**src/rtl/o_serializer_oe.sv**
```systemverilog
// o_serializer_oe: registered parallel-to-serial pad driver with tri-state enable and valid/ready intake
module o_serializer_oe #(
  parameter int    DATA_WIDTH    = 4,
  parameter string BIT_ORDER     = "LSB_FIRST",
  parameter logic  IDLE_VALUE    = 1'b0,
  parameter string TRISTATE_IDLE = "TRUE"
) (
  input  logic                  CLK,
  input  logic                  RST,
  input  logic [DATA_WIDTH-1:0] DATA_IN,
  input  logic                  DATA_VALID,
  input  logic                  OE_IN,
  output logic                  DATA_READY,
  output logic                  Q,
  output logic                  T_OUT,
  output logic                  BUSY,
  output logic                  UNDERRUN
);
  if (DATA_WIDTH < 2 || DATA_WIDTH > 10) begin : g_bad_width
    $fatal(1, "%m: DATA_WIDTH=%0d illegal, legal range 2..10", DATA_WIDTH);
  end
  if (BIT_ORDER != "LSB_FIRST" && BIT_ORDER != "MSB_FIRST") begin : g_bad_order
    $fatal(1, "%m: BIT_ORDER=\"%s\" illegal, legal values \"LSB_FIRST\" or \"MSB_FIRST\"", BIT_ORDER);
  end
  if (TRISTATE_IDLE != "TRUE" && TRISTATE_IDLE != "FALSE") begin : g_bad_tri
    $fatal(1, "%m: TRISTATE_IDLE=\"%s\" illegal, legal values \"TRUE\" or \"FALSE\"", TRISTATE_IDLE);
  end
  localparam int CW = $clog2(DATA_WIDTH);
  localparam logic lsb_first = (BIT_ORDER == "LSB_FIRST");
  localparam logic tri_idle = (TRISTATE_IDLE == "TRUE");
  localparam logic [CW-1:0] last_cnt = CW'(DATA_WIDTH - 1);
  typedef enum logic {IDLE, SHIFT} state_t;
  state_t state, state_n;
  logic [CW-1:0] cnt, cnt_n;
  logic [DATA_WIDTH-1:0] sreg, sreg_n;
  logic oe, oe_n, q_n, t_n, und_n, last, accept;
  assign last = (state == SHIFT) && (cnt == last_cnt);
  assign DATA_READY = RST && ((state == IDLE) || last);
  assign accept = DATA_VALID && DATA_READY;
  assign BUSY = (state == SHIFT);
  always_comb begin
    state_n = state;
    cnt_n = cnt;
    sreg_n = sreg;
    oe_n = oe;
    q_n = Q;
    t_n = T_OUT;
    und_n = 1'b0;
    if (accept) begin
      state_n = SHIFT;
      cnt_n = '0;
      sreg_n = lsb_first ? DATA_IN >> 1 : DATA_IN << 1;
      q_n = lsb_first ? DATA_IN[0] : DATA_IN[DATA_WIDTH-1];
      oe_n = OE_IN;
      t_n = OE_IN;
    end else if (last) begin
      state_n = IDLE;
      cnt_n = '0;
      q_n = IDLE_VALUE;
      t_n = tri_idle ? 1'b0 : oe;
      und_n = 1'b1;
    end else if (state == SHIFT) begin
      cnt_n = cnt + 1'b1;
      sreg_n = lsb_first ? sreg >> 1 : sreg << 1;
      q_n = lsb_first ? sreg[0] : sreg[DATA_WIDTH-1];
    end
  end
  always_ff @(posedge CLK) begin
    if (!RST) begin
      state <= IDLE;
      cnt <= '0;
      sreg <= '0;
      oe <= 1'b0;
      Q <= IDLE_VALUE;
      T_OUT <= 1'b0;
      UNDERRUN <= 1'b0;
    end else begin
      state <= state_n;
      cnt <= cnt_n;
      sreg <= sreg_n;
      oe <= oe_n;
      Q <= q_n;
      T_OUT <= t_n;
      UNDERRUN <= und_n;
    end
  end
endmodule
```
**config.mk**
```make
export PLATFORM = ihp-sg13g2
export DESIGN_NAME = o_serializer_oe
export DESIGN_NICKNAME = d
export VERILOG_FILES = /design/src/rtl/o_serializer_oe.sv
export SDC_FILE = /design/constraint.sdc
export NUM_CORES = 1
export LEC_CHECK = 0
export ABC_AREA = 1
export BUFFER_PORTS_ARGS = -buffer_cell sg13g2_buf_2
export CAP_MARGIN = 20
export CORE_AREA = 18 18 81 84
export CTS_CLUSTER_SIZE = 4
export DETAILED_ROUTE_END_ITERATION = 10
export DIE_AREA = 0 0 99 102
export PLACE_DENSITY = 0.46
export SLEW_MARGIN = 20
export SYNTH_ARGS = -nofsm -noshare
export SYNTH_HDL_FRONTEND = slang
export SYNTH_SLANG_ARGS = --single-unit
```
**constraint.sdc**
```tcl
create_clock -name CLK -period 0.9 [get_ports CLK]
set_input_delay 0 -clock CLK [delete_from_list [all_inputs] [get_ports CLK]]
set_output_delay 0 -clock CLK [all_outputs]
set_load 0.02 [all_outputs]
```
Word level (Yosys, flattened, before mapping)
Cells that the tools add are included.
{ "totals": {"register_bits": 9, "input_bits": 8, "output_inout_bits": 5, "word_cells": 31} }
{ "op_classes": {"add_sub_neg": 1, "eq_ne": 2, "mux": 10, "bitwise": 2, "reduce_logical": 10} }
{ "ops": {"columns": ["cell", "count"], "rows": [
  ["two-way mux 3 bit", 3],
  ["two-way mux 1 bit", 7],
  ["nonzero test 2 bit", 2],
  ["logical AND 1 bit", 3],
  ["nonzero test 3 bit", 1],
  ["OR reduction 3 bit", 1],
  ["adder 2 x 1 -> 2 bit (second input constant)", 1],
  ["equality test 2 bit (second input constant)", 1],
  ["!= test 2 x 1 -> 1 bit (second input constant)", 1],
  ["NOT 1 bit", 2],
  ["AND reduction 2 bit", 1],
  ["OR reduction 2 bit", 1],
  ["logical OR 1 bit", 1]
]} }

Depth between registers and ports, before layout
{ "logic_depth": {"word_depth": 7, "mapped_depth": 6, "ltp_nobuf": 6} }

Worst setup path after synthesis
Ideal clock, no wire load.
{ "synth_path": {"path_kind": "register -> register", "start": "reg state, in the netlist BUSY", "end": "reg sreg[0]", "setup_time_ns": 0.122, "arrival_time_ns": 0.641, "required_time_ns": 0.778, "setup_slack_ns": 0.137, "path_stages_with_launch": 7, "synth_period_minus_slack_ns": 0.763, "cell_sequence": "dfrbpq_1 > inv_1 > a21oi_2 > a21oi_1 > nand2_1 > nor2b_1 > nor2_1"} }
{ "synth_via": {"elab_chain_cells": 6, "elab_cells_between_ends": 9, "cone_classes": "1 x eq/ne; 1 x mux; 1 x bitwise; 6 x reduce/logical"} }
{ "synth_lines": {"columns": ["item", "line_no", "text"], "rows": [
  ["start, declared", "33", "state_t state, state_n;"],
  ["start signal, assigned", "78", "state <= state_n;"],
  ["logical AND 1 bit or NOT 1 bit (tied branches)", "37, 38", null],
  ["logical OR 1 bit", "38", "assign DATA_READY = RST && ((state == IDLE) || last);"],
  ["logical AND 1 bit", "38", null],
  ["logical AND 1 bit", "39", "assign accept = DATA_VALID && DATA_READY;"],
  ["!= test 2 x 1 -> 1 bit (no line) or nonzero test 2 bit (tied branches)", null, null],
  ["AND reduction 2 bit (no line)", null, null],
  ["end signal, assigned", "80", "sreg <= sreg_n;"],
  ["end, declared", "35", "logic [DATA_WIDTH-1:0] sreg, sreg_n;"]
]} }
Parallel ways exist; a longest one is shown, timed or not.
A chain may end at the register's enable or synchronous reset.

Final worst setup path
{ "layout_path": {"start": "reg cnt[0]", "end": "reg T_OUT"} }
{ "layout_via": {"elab_chain_cells": 6, "elab_cells_between_ends": 7, "cone_classes": "1 x eq/ne; 1 x mux; 5 x reduce/logical"} }
{ "layout_lines": {"columns": ["item", "line_no", "text"], "rows": [
  ["start, declared", "34", "logic [CW-1:0] cnt, cnt_n;"],
  ["start signal, assigned", "79", "cnt <= cnt_n;"],
  ["equality test 2 bit (*)", "37", "assign last = (state == SHIFT) && (cnt == last_cnt);"],
  ["logical AND 1 bit (*)", "37", null],
  ["logical OR 1 bit", "38", null],
  ["logical AND 1 bit", "38", null],
  ["logical AND 1 bit", "39", null],
  ["two-way mux 1 bit or nonzero test 2 bit (tied branches)", null, null],
  ["end signal, assigned", "83", "T_OUT <= t_n;"],
  ["end, declared", "15", "output logic T_OUT,"]
]} }
Every way passes the cells marked *; elsewhere a longest branch is shown, timed or not.

==> impl_metrics.py <==
metrics = {
    "setup_path": {
        "critPathKind": "flop to flop",
        "crit_start": "cnt[0]",
        "rr_startpoint": "cnt[0]",
        "required_ns": 0.94,
        "worstSetupStartpointType": "flop",
        "r2r_setup_slack_ns": 0.08,
        "reg2regPathDepth": 6,
        "cp_max_fo": 4,
        "cp_data_arrival_time_ns": 0.86,
        "slowest_delay_ns": 0.22,
        "slowest_stage": "dfrbpq_2",
        "crit_chain": "nand2_2 > nand2_2 > nand3_1 > inv_2 > nand2_1 > a21oi_2",
        "crit_top_cell": "nand2_2",
        "regToRegEndpoint": "T_OUT",
        "endpoint": "T_OUT",
        "worstSetupEndpointType": "flop",
    },
    "cts": {
        "insertion_delay_ns": 0.16,
        "cts_tree": "done",
        "clockRootBuffer": "buf_2",
        "cts_hold_buf": 0,
        "cts_buffer_depth": 2,
        "cts_num_sinks": 9,
        "htree_levels": 1,
        "clk_pin_slew_ns": 0.06,
        "numCtsBuffers": 3,
    },
    "timing": {
        "fmax_mhz": 1219,
        "grt_setup_unrepaired": "true",
        "tightest_slew_ns": 0.1705,
        "post-route-min-period_ns": 0.8204,
        "fin_tns_setup_ns": 0,
        "hold_viol": 0,
        "slew-limit-headroom_pct": 93.20,
        "final_max_slew_viol_count": 0,
        "finalCritPeriodShare_pct": 91.15,
        "finClkSkew_ns": 0.001491,
        "fanout_violations": 0,
        "setup_viol": 0,
    },
    "job": {
        "cap_violations": 0,
    },
    "finish": {
        "final_common_cell": "buf_2",
        "layout_common_cells": "buf_2 (15), nand2_1 (11), tiehi (9), inv_1 (8), dfrbpq_1 (7)",
        "drive_gt1_share_pct": 28.40,
        "antennaDiodeCount": 0,
        "area_growth_pct": 28.03,
        "nFillCells": 306,
        "nets": 90,
    },
    "global_routing": {
        "grt_use_metal4_pct": 0,
        "track_usage_pct": 2.326,
        "grt_use_metal3_pct": 4.162,
        "antenna_found_initial": 0,
        "gr-total-overflow": 0,
        "grt_pass1_vias": 402,
        "grt_use_metal2_pct": 5.219,
        "grt_max_degree": 9,
        "grt_pass1_wl_um": 2397,
        "grt.busiest_layer": "Metal2",
    },
    "floorplanning": {
        "taps": 0,
        "dieArea_mm2": 0.01010,
        "core_area_mm2": 0.004010,
        "die_w_um": 99,
        "start_util_pct": 20.18,
        "die_y_um": 102,
        "io_pins": 13,
        "rows": 17,
    },
    "synthesis": {
        "synthesis.area_um2": 809.2,
        "ys_seq_area_share_pct": 54.48,
        "yosys_warnings": 1,
        "ys_seq_elements": 9,
        "synth_area_per_cell_um2": 14.71,
        "syn_inst": 55,
        "yosysUniqueCellTypes": 14,
    },
    "route": {
        "remaining_drc_errors": 0,
        "firstDrtPassIters": 2,
        "vias": 389,
        "ant_nets": 0,
        "initialDrtViolationCount": 12,
        "routed_wl_um": 1498,
        "wl_per_cell_um": 18.49,
        "viasPerCell": 4.802,
    },
    "power_and_ir_drop": {
        "sw_frac_of_total_pct": 17.38,
        "leakage_nw": 183.2,
        "ir_drop_v": 0.003746,
        "p_clk_share_pct": 19.6,
        "seq_power_share_pct": 71.5,
        "p_int_mw": 0.6580,
        "cellPowerDensity_mw_per_mm2": 768.9,
        "pwr-share-comb_pct": 8.9,
        "finalPower_mw": 0.7966,
        "p_switching_mw": 0.1384,
    },
    "placed_design": {
        "hpwl_um": 1264,
        "gp_routability_congestion": 0.5015,
        "io_buffers": 12,
    },
    "run_status": {
        "status": "completed",
    },
    "worst_hold_path": {
        "holdCritPathClass": "primary input to flop",
    },
}
worst max-delay path: cells and delay by family (launching register included):
kind	cells	cell delay [ns]
compound gates	1	0.07
buf+inv	1	0.08
flops	1	0.22
simple gates	4	0.35
logic make-up (layout without fill, tap and decap cells):
| kind of cell | Yosys count | count (layout) | synth area share [%] |
|---|---|---|---|
| buffers and inverters | 8 | 26 | 5.605 |
| other | 1 | 9 | 0.8969 |
| AO/OA/AOI/OAI | 9 | 9 | 10.76 |
| flip-flops | 9 | 9 | 54.48 |
| AND/OR/NAND/NOR | 28 | 28 | 28.25 |
flip-flops by register name (all words and copies together) (netlist names):
signal,cells
BUSY,1
UNDERRUN,1
T_OUT,1
sreg,3
cnt,2
Q,1
area by class of cell:
type	instances	area (µm²)	share of cell area (%)
clock buffer	3	27.22	2.627
sequential	9	444.5	42.91
tie	9	65.32	6.305
inverter	8	45.36	4.378
timing repair buffer	14	123.4	11.91
clock inverter	1	5.443	0.5254
multi-input combinational	37	324.8	31.35
per-stage QoR:
| step | cells | utilization, % | hold slack (ns) | setup WS, ns | instance area, µm² |
|---|---|---|---|---|---|
| after detailed placement | 75 | 24.34 | 0.1805 | 0.04543 | 976.1 |
| after floorplan | 63 | - | 0.05814 | 0.1373 | 867.3 |
| final | 81 | 25.84 | 0.01103 | 0.07962 | 1036 |
| after global routing | 81 | 25.84 | 0.003395 | -0.01132 | 1036 |
| after global placement | 75 | 24.34 | 0.1862 | 0.04363 | 976.1 |
| after CTS | 79 | 25.16 | 0.002515 | 0.009370 | 1009 |
per-layer routing:
layer   routed length [µm]  vias to the layer above
Metal5                   0                        -
Metal4                   0                        0
Metal3                 725                        0
Metal2                 772                      162
Metal1                   -                      227
synthesized netlist by cell type:
cell type / number / area share [%]
nand2_1: 12 / 11
dfrbpq_1: 9 / 54
a21oi_1: 7 / 7.8
inv_1: 7 / 4.7
nor2_1: 6 / 5.4
nand3_1: 3 / 3.4
nand2_2: 2 / 2.7
nand4_1: 2 / 2.7
nor3_1: 2 / 2.2
a21oi_2: 1 / 1.8
inv_2: 1 / 0.90
nor2b_1: 1 / 1.1
o21ai_1: 1 / 1.1
tiehi: 1 / 0.90
power groups by stage:
stage | Combinational [mW] | Sequential, mW | Clock [mW]
6_report | 0.0712 | 0.569 | 0.156
5_1_grt | 0.0806 | 0.569 | 0.184
4_1_cts | 0.0689 | 0.568 | 0.166
3_5_place_dp | 0.0687 | 0.577 | 0
3_3_place_gp | 0.0694 | 0.577 | 0
2_1_floorplan | 0.0353 | 0.579 | 0
worst min path at each step:
stage               start        to  slack [ns]  depth (start not counted)
3_3_place_gp        OE_IN     T_OUT        0.19                          3
3_5_place_dp   DATA_VALID  UNDERRUN        0.18                          2
6_report       DATA_VALID  UNDERRUN        0.01                          2
2_1_floorplan  DATA_VALID  UNDERRUN        0.06                          1
5_1_grt             OE_IN     T_OUT       0.003                          3
4_1_cts        DATA_VALID  UNDERRUN       0.003                          2
repair_timing:
action / CTS / global route
gates resized for setup: 0 / 4
endpoints found under the setup margin: 0 / 5
setup buffers: 0 / 2
No activity file was read; power rests on OpenSTA's default activity.
